--- config.mk ---
export PLATFORM = ihp-sg13g2
export DESIGN_NAME = spi_deserializer
export DESIGN_NICKNAME = d
export VERILOG_FILES = /design/src/rtl/spi_defines_pkg.sv /design/src/rtl/spi_rx_sync.sv /design/src/rtl/spi_deserializer.sv
export SDC_FILE = /design/constraint.sdc
export NUM_CORES = 1
export LEC_CHECK = 0
export ABC_CLOCK_PERIOD_IN_PS = 1200
export BUFFER_PORTS_ARGS = -buffer_cell sg13g2_buf_2
export CORE_MARGIN = 30
export CORE_UTILIZATION = 56
export CTS_BUF_LIST = sg13g2_buf_4 sg13g2_buf_8
export CTS_CLUSTER_SIZE = 8
export DETAILED_ROUTE_END_ITERATION = 8
export HOLD_SLACK_MARGIN = 0.15
export PLACE_DENSITY = 0.83
export SYNTH_ARGS = -nofsm -noshare
export SYNTH_HDL_FRONTEND = slang
export SYNTH_SLANG_ARGS = --single-unit
--- constraint.sdc ---
create_clock -name clk -period 1.2 [get_ports clk]
set_clock_uncertainty 0.05 [all_clocks]
set_input_delay 0.12 -clock clk [delete_from_list [all_inputs] [get_ports clk]]
set_output_delay 0.12 -clock clk [all_outputs]
set_load 0.02 [all_outputs]
--- src/rtl/spi_defines_pkg.sv ---
// spi_defines_pkg: shared SPI word width plus receive-side FSM state and timeout sizing.
`ifndef DATA_WIDTH
`define DATA_WIDTH 8
`endif
package spi_defines_pkg;
  localparam int RX_TIMEOUT_DEFAULT = 64;
  localparam int RX_TIMEOUT_W = $clog2(RX_TIMEOUT_DEFAULT);
  typedef enum logic [1:0] {IDLE, RECEIVE, WRITE} rx_state_t;
  function automatic int rx_timeout_w(input int cycles);
    return $clog2(cycles);
  endfunction
endpackage

--- src/rtl/spi_rx_sync.sv ---
// spi_rx_sync: SYNC_STAGES-deep synchronizer for sclk/mosi with a registered sclk rising-edge strobe.
module spi_rx_sync #(
  parameter int SYNC_STAGES = 2
) (
  input  logic clk_i,
  input  logic rst_ni,
  input  logic sclk_i,
  input  logic mosi_i,
  output logic sclk_rise_o,
  output logic mosi_o
);
  logic [SYNC_STAGES-1:0] sclk_q, mosi_q;
  logic sclk_prev_q, rise_q, mosi_s_q;
  // mosi_s_q is delayed with rise_q so the strobe and its data bit stay aligned
  always_ff @(posedge clk_i or negedge rst_ni) begin
    if (!rst_ni) begin
      sclk_q      <= '0;
      mosi_q      <= '0;
      sclk_prev_q <= 1'b0;
      rise_q      <= 1'b0;
      mosi_s_q    <= 1'b0;
    end else begin
      sclk_q      <= {sclk_q[SYNC_STAGES-2:0], sclk_i};
      mosi_q      <= {mosi_q[SYNC_STAGES-2:0], mosi_i};
      sclk_prev_q <= sclk_q[SYNC_STAGES-1];
      rise_q      <= sclk_q[SYNC_STAGES-1] & ~sclk_prev_q;
      mosi_s_q    <= mosi_q[SYNC_STAGES-1];
    end
  end
  assign sclk_rise_o = rise_q;
  assign mosi_o      = mosi_s_q;
endmodule

--- src/rtl/spi_deserializer.sv ---
// spi_deserializer: rebuilds MSB-first words from oversampled sclk/mosi and strobes them into the RX FIFO.
// Define SPI_RX_OVF_CNT_EN to add the 8-bit saturating dropped-word counter on ovf_count.
`ifndef DATA_WIDTH
`define DATA_WIDTH 8
`endif
module spi_deserializer
  import spi_defines_pkg::*;
#(
  parameter int DATA_WIDTH     = `DATA_WIDTH,
  parameter int SYNC_STAGES    = 2,
  parameter int TIMEOUT_CYCLES = 64
) (
  input  logic                  clk,
  input  logic                  rst,
  input  logic                  sclk,
  input  logic                  mosi,
  input  logic                  full,
  input  logic                  clr_status,
  output logic                  write_en,
  output logic [DATA_WIDTH-1:0] write_data,
  output logic                  busy,
  output logic                  overflow,
  output logic                  frame_err,
  output logic [7:0]            ovf_count
);
  localparam int CW = $clog2(DATA_WIDTH + 1);
  localparam int TW = rx_timeout_w(TIMEOUT_CYCLES);
  localparam logic [CW-1:0] LAST_BIT = CW'(DATA_WIDTH - 1);
  localparam logic [TW-1:0] TMO_MAX  = TW'(TIMEOUT_CYCLES - 1);
  rx_state_t state_q, state_d;
  logic [DATA_WIDTH-1:0] shift_q, shift_d, data_q, data_d;
  logic [CW-1:0] cnt_q, cnt_d;
  logic [TW-1:0] tmo_q, tmo_d;
  logic ovf_q, ovf_d;
  logic sclk_rise, mosi_s, word_done, drop;
  spi_rx_sync #(.SYNC_STAGES(SYNC_STAGES)) u_sync (
    .clk_i       (clk),
    .rst_ni      (rst),
    .sclk_i      (sclk),
    .mosi_i      (mosi),
    .sclk_rise_o (sclk_rise),
    .mosi_o      (mosi_s)
  );
  always_ff @(posedge clk or negedge rst) begin
    if (!rst) state_q <= IDLE;
    else      state_q <= state_d;
  end
  // an edge landing in WRITE starts the next word rather than being lost
  always_comb begin
    word_done = state_q == RECEIVE && sclk_rise && cnt_q == LAST_BIT;
    state_d   = state_q == RECEIVE ? (word_done ? WRITE : frame_err ? IDLE : RECEIVE)
                                   : (sclk_rise ? RECEIVE : IDLE);
  end
  always_comb begin
    busy      = state_q != IDLE;
    write_en  = state_q == WRITE && !full;
    frame_err = state_q == RECEIVE && !sclk_rise && tmo_q == TMO_MAX;
    drop      = state_q == WRITE && full;
  end
  always_comb begin
    shift_d = sclk_rise ? {shift_q[DATA_WIDTH-2:0], mosi_s} : frame_err ? '0 : shift_q;
    cnt_d   = sclk_rise ? (state_q != RECEIVE ? CW'(1) : word_done ? '0 : cnt_q + CW'(1))
                        : frame_err ? '0 : cnt_q;
    tmo_d   = state_q != RECEIVE || sclk_rise || frame_err ? '0 : tmo_q + TW'(1);
    data_d  = word_done ? shift_d : data_q;
    ovf_d   = drop | (ovf_q & ~clr_status);
  end
  always_ff @(posedge clk or negedge rst) begin
    if (!rst) begin
      shift_q <= '0;
      cnt_q   <= '0;
      tmo_q   <= '0;
      data_q  <= '0;
      ovf_q   <= 1'b0;
    end else begin
      shift_q <= shift_d;
      cnt_q   <= cnt_d;
      tmo_q   <= tmo_d;
      data_q  <= data_d;
      ovf_q   <= ovf_d;
    end
  end
  assign write_data = data_q;
  assign overflow   = ovf_q;
`ifdef SPI_RX_OVF_CNT_EN
  logic [7:0] ovf_cnt_q, ovf_cnt_d;
  // a drop in the same cycle as clr_status restarts the count at one
  always_comb ovf_cnt_d = drop ? (clr_status ? 8'd1 : ovf_cnt_q + {7'd0, ~&ovf_cnt_q})
                               : clr_status ? '0 : ovf_cnt_q;
  always_ff @(posedge clk or negedge rst) begin
    if (!rst) ovf_cnt_q <= '0;
    else      ovf_cnt_q <= ovf_cnt_d;
  end
  assign ovf_count = ovf_cnt_q;
`else
  assign ovf_count = '0;
`endif
endmodule
==> results_dict.tcl, run 1 <==
set metrics [dict create \
    status "finished clean" \
    wl_mm 4.16 \
    antenna_found_initial 0 \
    clk_latency_ns 0.21 \
    stdcell_count 172 \
    vias 942 \
    start_util_pct 59.8 \
    gr-usage-all-layers_pct 3.66 \
    clkTransAtPathRegs_ns 0.04 \
    worstPathArrival_ns 0.95 \
    nFillCells 181 \
    grt-ovfl-total 0 \
    layout_commonest_cell "dfrbpq_1" \
    ys_ff_latch 35 \
    synth.distinct_cells 23 \
    fin_crit_sh_pct 93.6 \
    drt.antenna.violating_nets 0 \
    taps 0 \
    maxSlewHeadroom_pct 91.4 \
    clk_path_buf_depth 2 \
    fmax_mhz 890 \
    dieHeight_um 128 \
    syn_avg_cell_area_sq_um 20.6 \
    gp_congestion 0.527 \
    nNetsFinal 175 \
    p_per_area_nw_per_um2 848 \
    cts_buffers 9 \
    wl_per_cell_um 24.2 \
    fin_ws_ns 0.0765 \
    numClockSinks 35 \
    pre_cts_slack_ns 0.0738 \
    h-tree-depth 3 \
    layout_common_cells "33 x dfrbpq_1, 19 x nand2_1, 19 x buf_2" \
    grt_pass1_wl_mm 6.39 \
    die-area_sq_um 16400 \
    diodes 0 \
    crit_type "reg2out" \
    root_buffer "buf_4" \
    io_buffers 17 \
    fp-row-count 17 \
    fin_util_pct 71.0 \
    dp_hpwl_mm 3.13 \
    cp-end-kind "primary output" \
    rsz0062_at_grt "false" \
    hold_path.class "reg2reg" \
    report.final.slew_viol_count 0 \
    core_area_sq_um 4350 \
    grt_max_degree 9 \
    dp.cells 149 \
    power.total_mw 2.62 \
    maxCapViolCount 0 \
    via_per_inst 5.48 \
    period_minus_slack_ns 1.12 \
    finalHoldViolCount 0 \
    cts_tree "built" \
    drv_fanout 0 \
    setup_tns_ns 0 \
    drt_first_iter_violations 49 \
    drc 0 \
    placed_area_sq_um 2790 \
    p_leak_nw 101 \
    crit_path_start_kind "flip-flop" \
    yosysWarnings 1 \
    finalSetupViolations 0 \
    grt_pass1_vias 1016 \
    drive_gt1_share_pct 20.9 \
    ys_seq_area_share_pct 65.9 \
    ir_worst_vdd_v 0.00875 \
    pin_count 26 \
    cp.required_ns 1.03 \
    synth.cell_area_sq_um 2600 \
    timing.hold.ws_ns 0.150 \
    die_x_um 128 \
    worst_pin_slew_ns 0.215 \
    syn_to_final_growth_pct 18.8 \
    netlist_instances 126 \
    drt_pass1_iterations 4 \
    cp_max_fo 6 \
    postLayoutCellArea_sq_um 3090 \
]
## per-layer routing
layer   up-vias  track usage (%)  wire length (um)
Metal5        -                0                 0
Metal4        0                0                59
Metal3        8             6.08              1920
Metal2      418             8.83              2180
Metal1      516                -                 -
## worst max-delay path, stage by stage (launching register included)
cell and delay [ns]:
dfrbpq_1 0.22, nor2b_2 0.13, buf_2 0.10, nand2_2 0.10
nor2_1 0.08, buf_2 0.11
## state kept, by name, summed over array words and instances (netlist names)
name,flops
shift_q,7
u_sync.mosi_o,1
overflow,1
tmo_q,6
state_q,2
u_sync.sclk_rise_o,1
u_sync.mosi_q,2
u_sync.sclk_prev_q,1
cnt_q,4
write_data,8
u_sync.sclk_q,2
## cells in the mapped netlist, drive strengths merged
cell type,n,share of area [%]
a21oi,2,0.70
a22oi,1,0.42
and2,1,0.35
and4,1,0.63
buf,12,4.3
dfrbpq,35,66
inv,3,0.63
mux2,8,5.6
nand2,20,5.6
nand2b,2,0.70
nand3,5,1.7
nand3b,1,0.49
nand4,1,0.42
nor2,9,2.5
nor2b,3,1.0
nor3,2,0.70
o21ai,11,3.8
or2,1,0.35
tielo,1,0.28
xnor2,3,1.7
xor2,4,2.2
## final timing paths
path	startpoint	depth (start not counted)	slack (ns)	endpoint
setup / recovery	state_q[0]	5	0.08	frame_err
min in group asynchronous	rst	2	0.45	u_sync.mosi_q[1]
hold reg to reg	u_sync.mosi_q[1]	0	0.15	u_sync.mosi_o
max in group asynchronous	rst	4	0.27	write_data[7]
setup reg to reg	state_q[1]	5	0.12	write_data[0]
hold / removal	u_sync.mosi_q[1]	0	0.15	u_sync.mosi_o
## cell type report
type	count	area (sq um)	share of cell area, %
clock buffer	9	131	4.23
sequential	35	1720	55.6
timing repair buffer	37	372	12.0
clock inverter	5	27.2	0.881
inverter	3	16.3	0.528
multi-input combinational	75	767	24.8
tie	8	58.1	1.88
## cells by family after synthesis
logic type,count (synthesis),synth area share (%)
multiplexers,8,5.58
AO/OA/AOI/OAI,14,4.95
flip-flops,35,65.9
other,1,0.279
buffers and inverters,15,4.88
AND/OR/NAND/NOR,46,14.5
XOR/XNOR,7,3.91
## repair_timing
| action | in CTS | in global routing |
|---|---|---|
| hold buffers | 6 | 0 |
| resized for setup | 1 | 5 |
| endpoints found under the hold margin | 7 | 0 |
| setup buffers | 0 | 3 |
| endpoints found under the setup margin | 1 | 16 |
| pin swaps | 0 | 1 |
## power by group
part / internal (mW) / total (mW) / switching (mW)
logic: 0.116 / 0.253 / 0.137
registers: 1.76 / 1.83 / 0.0680
clock network: 0.287 / 0.542 / 0.255
total: 2.16 / 2.62 / 0.460
Power figures use the tool's default switching activity.
==> run 2, diff against run 1 <==
--- a/config.mk
+++ b/config.mk
@@ -13,7 +13,8 @@
 export CTS_CLUSTER_SIZE = 8
 export DETAILED_ROUTE_END_ITERATION = 8
 export HOLD_SLACK_MARGIN = 0.15
-export PLACE_DENSITY = 0.83
+export PLACE_DENSITY = 0.82
+export RECOVER_POWER = 25
 export SYNTH_ARGS = -nofsm -noshare
 export SYNTH_HDL_FRONTEND = slang
 export SYNTH_SLANG_ARGS = --single-unit
==> run 2 against run 1 <==
Net effect:
- sequential cell count stayed put
- core utilization is 1.0 points lower
- critical path depth is 1 lower
- clock power is 2% higher
- register-to-register slack worse by 0.06 ns
- via count is 0.96% lower
- first-iteration DRC count is 24% lower
- clock-buffer cell count stayed put
- worst setup slack worse by 0.025 ns
- sequential power hardly changed
- wire length is 0.24% lower
==> results_dict.tcl, run 2 (synthesis results as in run 1) <==
set metrics [dict create \
    wl_per_cell_um 24.4 \
    worst_pin_slew_ns 0.231 \
    maxCapViolCount 0 \
    fmax_mhz 871 \
    vias 933 \
    p_sw_share_pct 17.9 \
    clkPwrFrac_pct 21.0 \
    p_switching_mw 0.469 \
    setup_tns_ns 0 \
    nNetsFinal 173 \
    cts_buffers 9 \
    drc 0 \
    critPathBufInv 1 \
    finalSetupViolations 0 \
    drv_fanout 0 \
    path_cells "and4_2 > nand3_1 > nor2_1 > buf_2" \
    drt_first_iter_violations 37 \
    path_depth 4 \
    cp_max_fo 5 \
    worstPathArrival_ns 0.98 \
    dp_hpwl_mm 3.03 \
    p_comb_share_pct 9.5 \
    layout_common_cells "34 x dfrbpq_1, 19 x nand2_1, 18 x buf_2" \
    slowest_stage "dfrbpq_1" \
    internal_power_mw 2.16 \
    critPathCapture "frame_err" \
    h-tree-depth 3 \
    crit_type "reg2out" \
    rr_startpoint "tmo_q[0]" \
    grt_pass1_wl_mm 6.24 \
    root_buffer "buf_4" \
    clkTransAtPathRegs_ns 0.04 \
    sequentialPowerShare_pct 69.5 \
    wl_mm 4.15 \
    core_area_sq_um 4350 \
    gr-usage-all-layers_pct 3.66 \
    p_per_area_nw_per_um2 862 \
    period_minus_slack_ns 1.15 \
    numClockSinks 35 \
    drive_gt1_share_pct 19.4 \
    slowest_delay_ns 0.23 \
    drt.antenna.violating_nets 0 \
    via_per_inst 5.49 \
    dieHeight_um 128 \
    maxSlewHeadroom_pct 90.8 \
    grt-ovfl-total 0 \
    drt_pass1_iterations 4 \
    r2r_setup_slack_ns 0.06 \
    die-area_sq_um 16400 \
    placed_area_sq_um 2780 \
    io_buffers 17 \
    fp-row-count 17 \
    ir_worst_vdd_v 0.00633 \
    pin_count 26 \
    antenna_found_initial 0 \
    power.total_mw 2.63 \
    clk_path_buf_depth 2 \
    diodes 0 \
    fin_crit_sh_pct 95.7 \
    rr_endpoint "shift_q[3]" \
    timing.hold.ws_ns 0.150 \
    cp-end-kind "primary output" \
    r2r_cells 5 \
    layout_commonest_cell "dfrbpq_1" \
    critPathLaunch "tmo_q[0]" \
    postLayoutCellArea_sq_um 3040 \
    status "finished clean" \
    hold_path.class "reg2reg" \
    crit_path_start_kind "flip-flop" \
    largest_reg_flops 8 \
    syn_to_final_growth_pct 17.0 \
    grt_max_degree 9 \
    pre_cts_slack_ns 0.0593 \
    path_delay_family "simple AND/OR/NAND/NOR gates" \
    grt_pass1_vias 969 \
    taps 0 \
    cts_tree "built" \
    report.final.slew_viol_count 0 \
    clk_latency_ns 0.22 \
    start_util_pct 59.8 \
    gp_congestion 0.527 \
    die_x_um 128 \
    fin_ws_ns 0.0515 \
    cp.required_ns 1.03 \
    finalHoldViolCount 0 \
    p_leak_nw 104 \
]
[run 2: power by group through the flow]
stage	Combinational (mW)	Clock, mW	Sequential, mW
2_1_floorplan	0.133	0	1.85
3_3_place_gp	0.225	0	1.83
3_5_place_dp	0.234	0	1.84
4_1_cts	0.247	0.568	1.83
5_1_grt	0.277	0.611	1.84
6_report	0.249	0.551	1.83
[run 2: what timing repair did]
item                                    CTS  global route
endpoints found under the hold margin     3             0
endpoints found under the setup margin    1            15
pin swaps                                 1             1
setup buffers                             0             3
gates resized for setup                   2             3
hold buffers                              4             0
[run 2: worst reg2reg max path: cells and delay by family (launching register included)]
kind / cells / stage delay [ns]
compound gates: 1 / 0.06
buf+inv: 1 / 0.17
flops: 1 / 0.23
simple gates: 3 / 0.51
[run 2: layout make-up]
| type | instances | area [sq um] |
|---|---|---|
| clock buffer | 9 | 131 |
| clock inverter | 5 | 27.2 |
| fill | 176 | 1300 |
| inverter | 3 | 16.3 |
| multi-input combinational | 75 | 773 |
| sequential | 35 | 1720 |
| tie | 8 | 58.1 |
| timing repair buffer | 35 | 323 |
[run 2: through the flow]
step	util (%)	instances
4_1_cts	69.2	167
5_1_grt	70.0	170
3_5_place_dp	63.9	149
6_report	70.0	170
3_3_place_gp	63.9	149
2_1_floorplan	-	133
[run 2: per-layer routing]
layer	part of all wire, %	global-route usage [%]	wire (um)	vias to the layer above
Metal2	49	8.21	2050	399
Metal4	2.6	0	108	0
Metal1	-	-	-	512
Metal3	48	6.59	1990	22
Metal5	0	0	0	-
[run 2: worst min path at each step]
| stage | startpoint | to | depth (start not counted) |
|---|---|---|---|
| after floorplan | mosi | u_sync.mosi_q[0] | 0 |
| after global placement | u_sync.mosi_q[1] | u_sync.mosi_o | 0 |
| after detailed placement | u_sync.sclk_q[0] | u_sync.sclk_q[1] | 0 |
| after CTS | u_sync.sclk_q[0] | u_sync.sclk_q[1] | 0 |
| after global routing | u_sync.mosi_q[1] | u_sync.mosi_o | 0 |
| final | u_sync.sclk_q[0] | u_sync.sclk_q[1] | 0 |
==> run 3, diff against run 2 <==
--- a/config.mk
+++ b/config.mk
@@ -5,7 +5,7 @@
 export SDC_FILE = /design/constraint.sdc
 export NUM_CORES = 1
 export LEC_CHECK = 0
-export ABC_CLOCK_PERIOD_IN_PS = 1200
+export ABC_CLOCK_PERIOD_IN_PS = 1400
 export BUFFER_PORTS_ARGS = -buffer_cell sg13g2_buf_2
 export CORE_MARGIN = 30
 export CORE_UTILIZATION = 56
==> constraint.sdc (replaced) <==
create_clock -name clk -period 1.4 [get_ports clk]
set_clock_uncertainty 0.05 [all_clocks]
set_input_delay 0.14 -clock clk [delete_from_list [all_inputs] [get_ports clk]]
set_output_delay 0.14 -clock clk [all_outputs]
set_load 0.02 [all_outputs]
==> run 3 against run 2 <==
Net effect:
- wire length decreased by 0.80%
- die area unchanged
- combinational power down 19%
- global-route usage is essentially flat
- final area is 1.4% lower
- sequential cell count stayed put
- sequential share of layout area up 0.76 points
- register-to-register slack better by 0.18 ns
- critical path type unchanged
- largest cell class unchanged
- largest power group unchanged
==> results_dict.tcl, run 3 (synthesis results as in run 1) <==
set metrics [dict create \
    status "finished clean" \
    crit_path_start_kind "flip-flop" \
    path_cells "nor2b_1 > nand2_1 > nor2_1 > buf_2" \
    drv_fanout 0 \
    rsz0062_at_grt "false" \
    maxCapViolCount 0 \
    cts_buffers 9 \
    wl_metal2_mm 2.00 \
    diodes 0 \
    fin_util_pct 69.0 \
    p_leak_nw 102 \
    largest_reg_flops 8 \
    vias 973 \
    drt.antenna.violating_nets 0 \
    report.final.slew_viol_count 0 \
    wl_per_cell_um 24.6 \
    gp_congestion 0.529 \
    placed_area_sq_um 2770 \
    path_depth 4 \
    hold_path.class "reg2reg" \
    rr_endpoint "write_data[1]" \
    numClockSinks 35 \
    fp-row-count 17 \
    dieHeight_um 128 \
    critPathCapture "frame_err" \
    worst_pin_slew_ns 0.225 \
    slowest_stage "dfrbpq_1" \
    fin_crit_sh_pct 89.2 \
    root_buffer "buf_4" \
    pin_count 26 \
    cp-end-kind "primary output" \
    maxSlewHeadroom_pct 91.0 \
    rr_startpoint "cnt_q[0]" \
    syn_to_final_growth_pct 15.3 \
    multi_input_area_sq_um 753 \
    critPathLaunch "state_q[0]" \
    cp.required_ns 1.21 \
    via_per_inst 5.83 \
    period_minus_slack_ns 1.25 \
    cp_max_fo 6 \
    path_delay_family "simple AND/OR/NAND/NOR gates" \
    drive_gt1_share_pct 10.8 \
    clkTransAtPathRegs_ns 0.04 \
    ir_worst_vdd_v 0.00545 \
    finalSetupViolations 0 \
    layout_common_cells "35 x dfrbpq_1, 20 x nand2_1, 18 x buf_1" \
    die_x_um 128 \
    nFillCells 204 \
    postLayoutCellArea_sq_um 3000 \
    die-area_sq_um 16400 \
    slowest_delay_ns 0.22 \
    io_buffers 17 \
    route.metal4.wl_um 155 \
    seq_area_sq_um 1710 \
    grt_pass1_wl_mm 6.26 \
    critPathBufInv 1 \
    p_per_area_nw_per_um2 746 \
    core_area_sq_um 4350 \
    wl_mm 4.12 \
    dp_hpwl_mm 3.20 \
    grt_max_degree 9 \
    grt-ovfl-total 0 \
    grt_pass1_vias 969 \
    clk_latency_ns 0.21 \
    layout_commonest_cell "dfrbpq_1" \
    setup_tns_ns 0 \
    r2r_setup_slack_ns 0.24 \
    r2r_cells 5 \
    nNetsFinal 170 \
    cts_tree "built" \
    crit_type "reg2out" \
    drt_first_iter_violations 63 \
    h-tree-depth 3 \
    finalHoldViolCount 0 \
    wl_metal3_mm 1.96 \
    drc 0 \
    antenna_found_initial 0 \
    taps 0 \
    start_util_pct 59.8 \
    fmax_mhz 801 \
    drt_pass1_iterations 4 \
    clk_path_buf_depth 2 \
    worstPathArrival_ns 1.06 \
    gr-usage-all-layers_pct 3.62 \
]
run 3: how the worst min path moves through the flow:
stage	slack, ns	to	cells past startpoint	startpoint
2_1_floorplan	0.12	u_sync.mosi_q[0]	0	mosi
4_1_cts	0.15	u_sync.sclk_q[1]	0	u_sync.sclk_q[0]
3_5_place_dp	0.14	u_sync.sclk_q[1]	0	u_sync.sclk_q[0]
6_report	0.15	u_sync.sclk_q[1]	0	u_sync.sclk_q[0]
3_3_place_gp	0.14	u_sync.mosi_o	0	u_sync.mosi_q[1]
5_1_grt	0.16	u_sync.sclk_q[1]	0	u_sync.sclk_q[0]
run 3: final cells by class:
| class | count | area share (%) |
|---|---|---|
| inverter | 3 | 0.544 |
| sequential | 35 | 57.1 |
| clock buffer | 9 | 4.35 |
| timing repair buffer | 32 | 10.0 |
| multi-input combinational | 75 | 25.1 |
| tie | 8 | 1.93 |
| clock inverter | 5 | 0.907 |
run 3: metal layers:
metal / vias up / share of wire [%] / GRT usage [%]
Metal1: 511 / - / -
Metal2: 444 / 49 / 8.66
Metal3: 18 / 48 / 5.86
Metal4: 0 / 3.8 / 0.313
Metal5: - / 0 / 0
run 3: stage by stage:
stage	power [mW]	worst slack (ns)	std cells	hold slack, ns
after floorplan	1.70	0.439	133	0.122
after global placement	1.76	0.296	147	0.136
after detailed placement	1.78	0.242	147	0.138
after CTS	2.26	0.146	167	0.152
after global routing	2.32	0.0483	167	0.160
final	2.24	0.151	167	0.149
run 3: timing repair:
item | 4_1_cts | 5_1_grt
setup buffers | 0 | 0
resized for setup | 0 | 0
hold endpoints to repair | 7 | 0
hold buffers | 6 | 0
run 3: power breakdown:
group / total [mW] / switching, mW / internal, mW
clock network: 0.475 / 0.229 / 0.246
logic: 0.202 / 0.115 / 0.0873
registers: 1.56 / 0.0568 / 1.50
total: 2.24 / 0.400 / 1.84
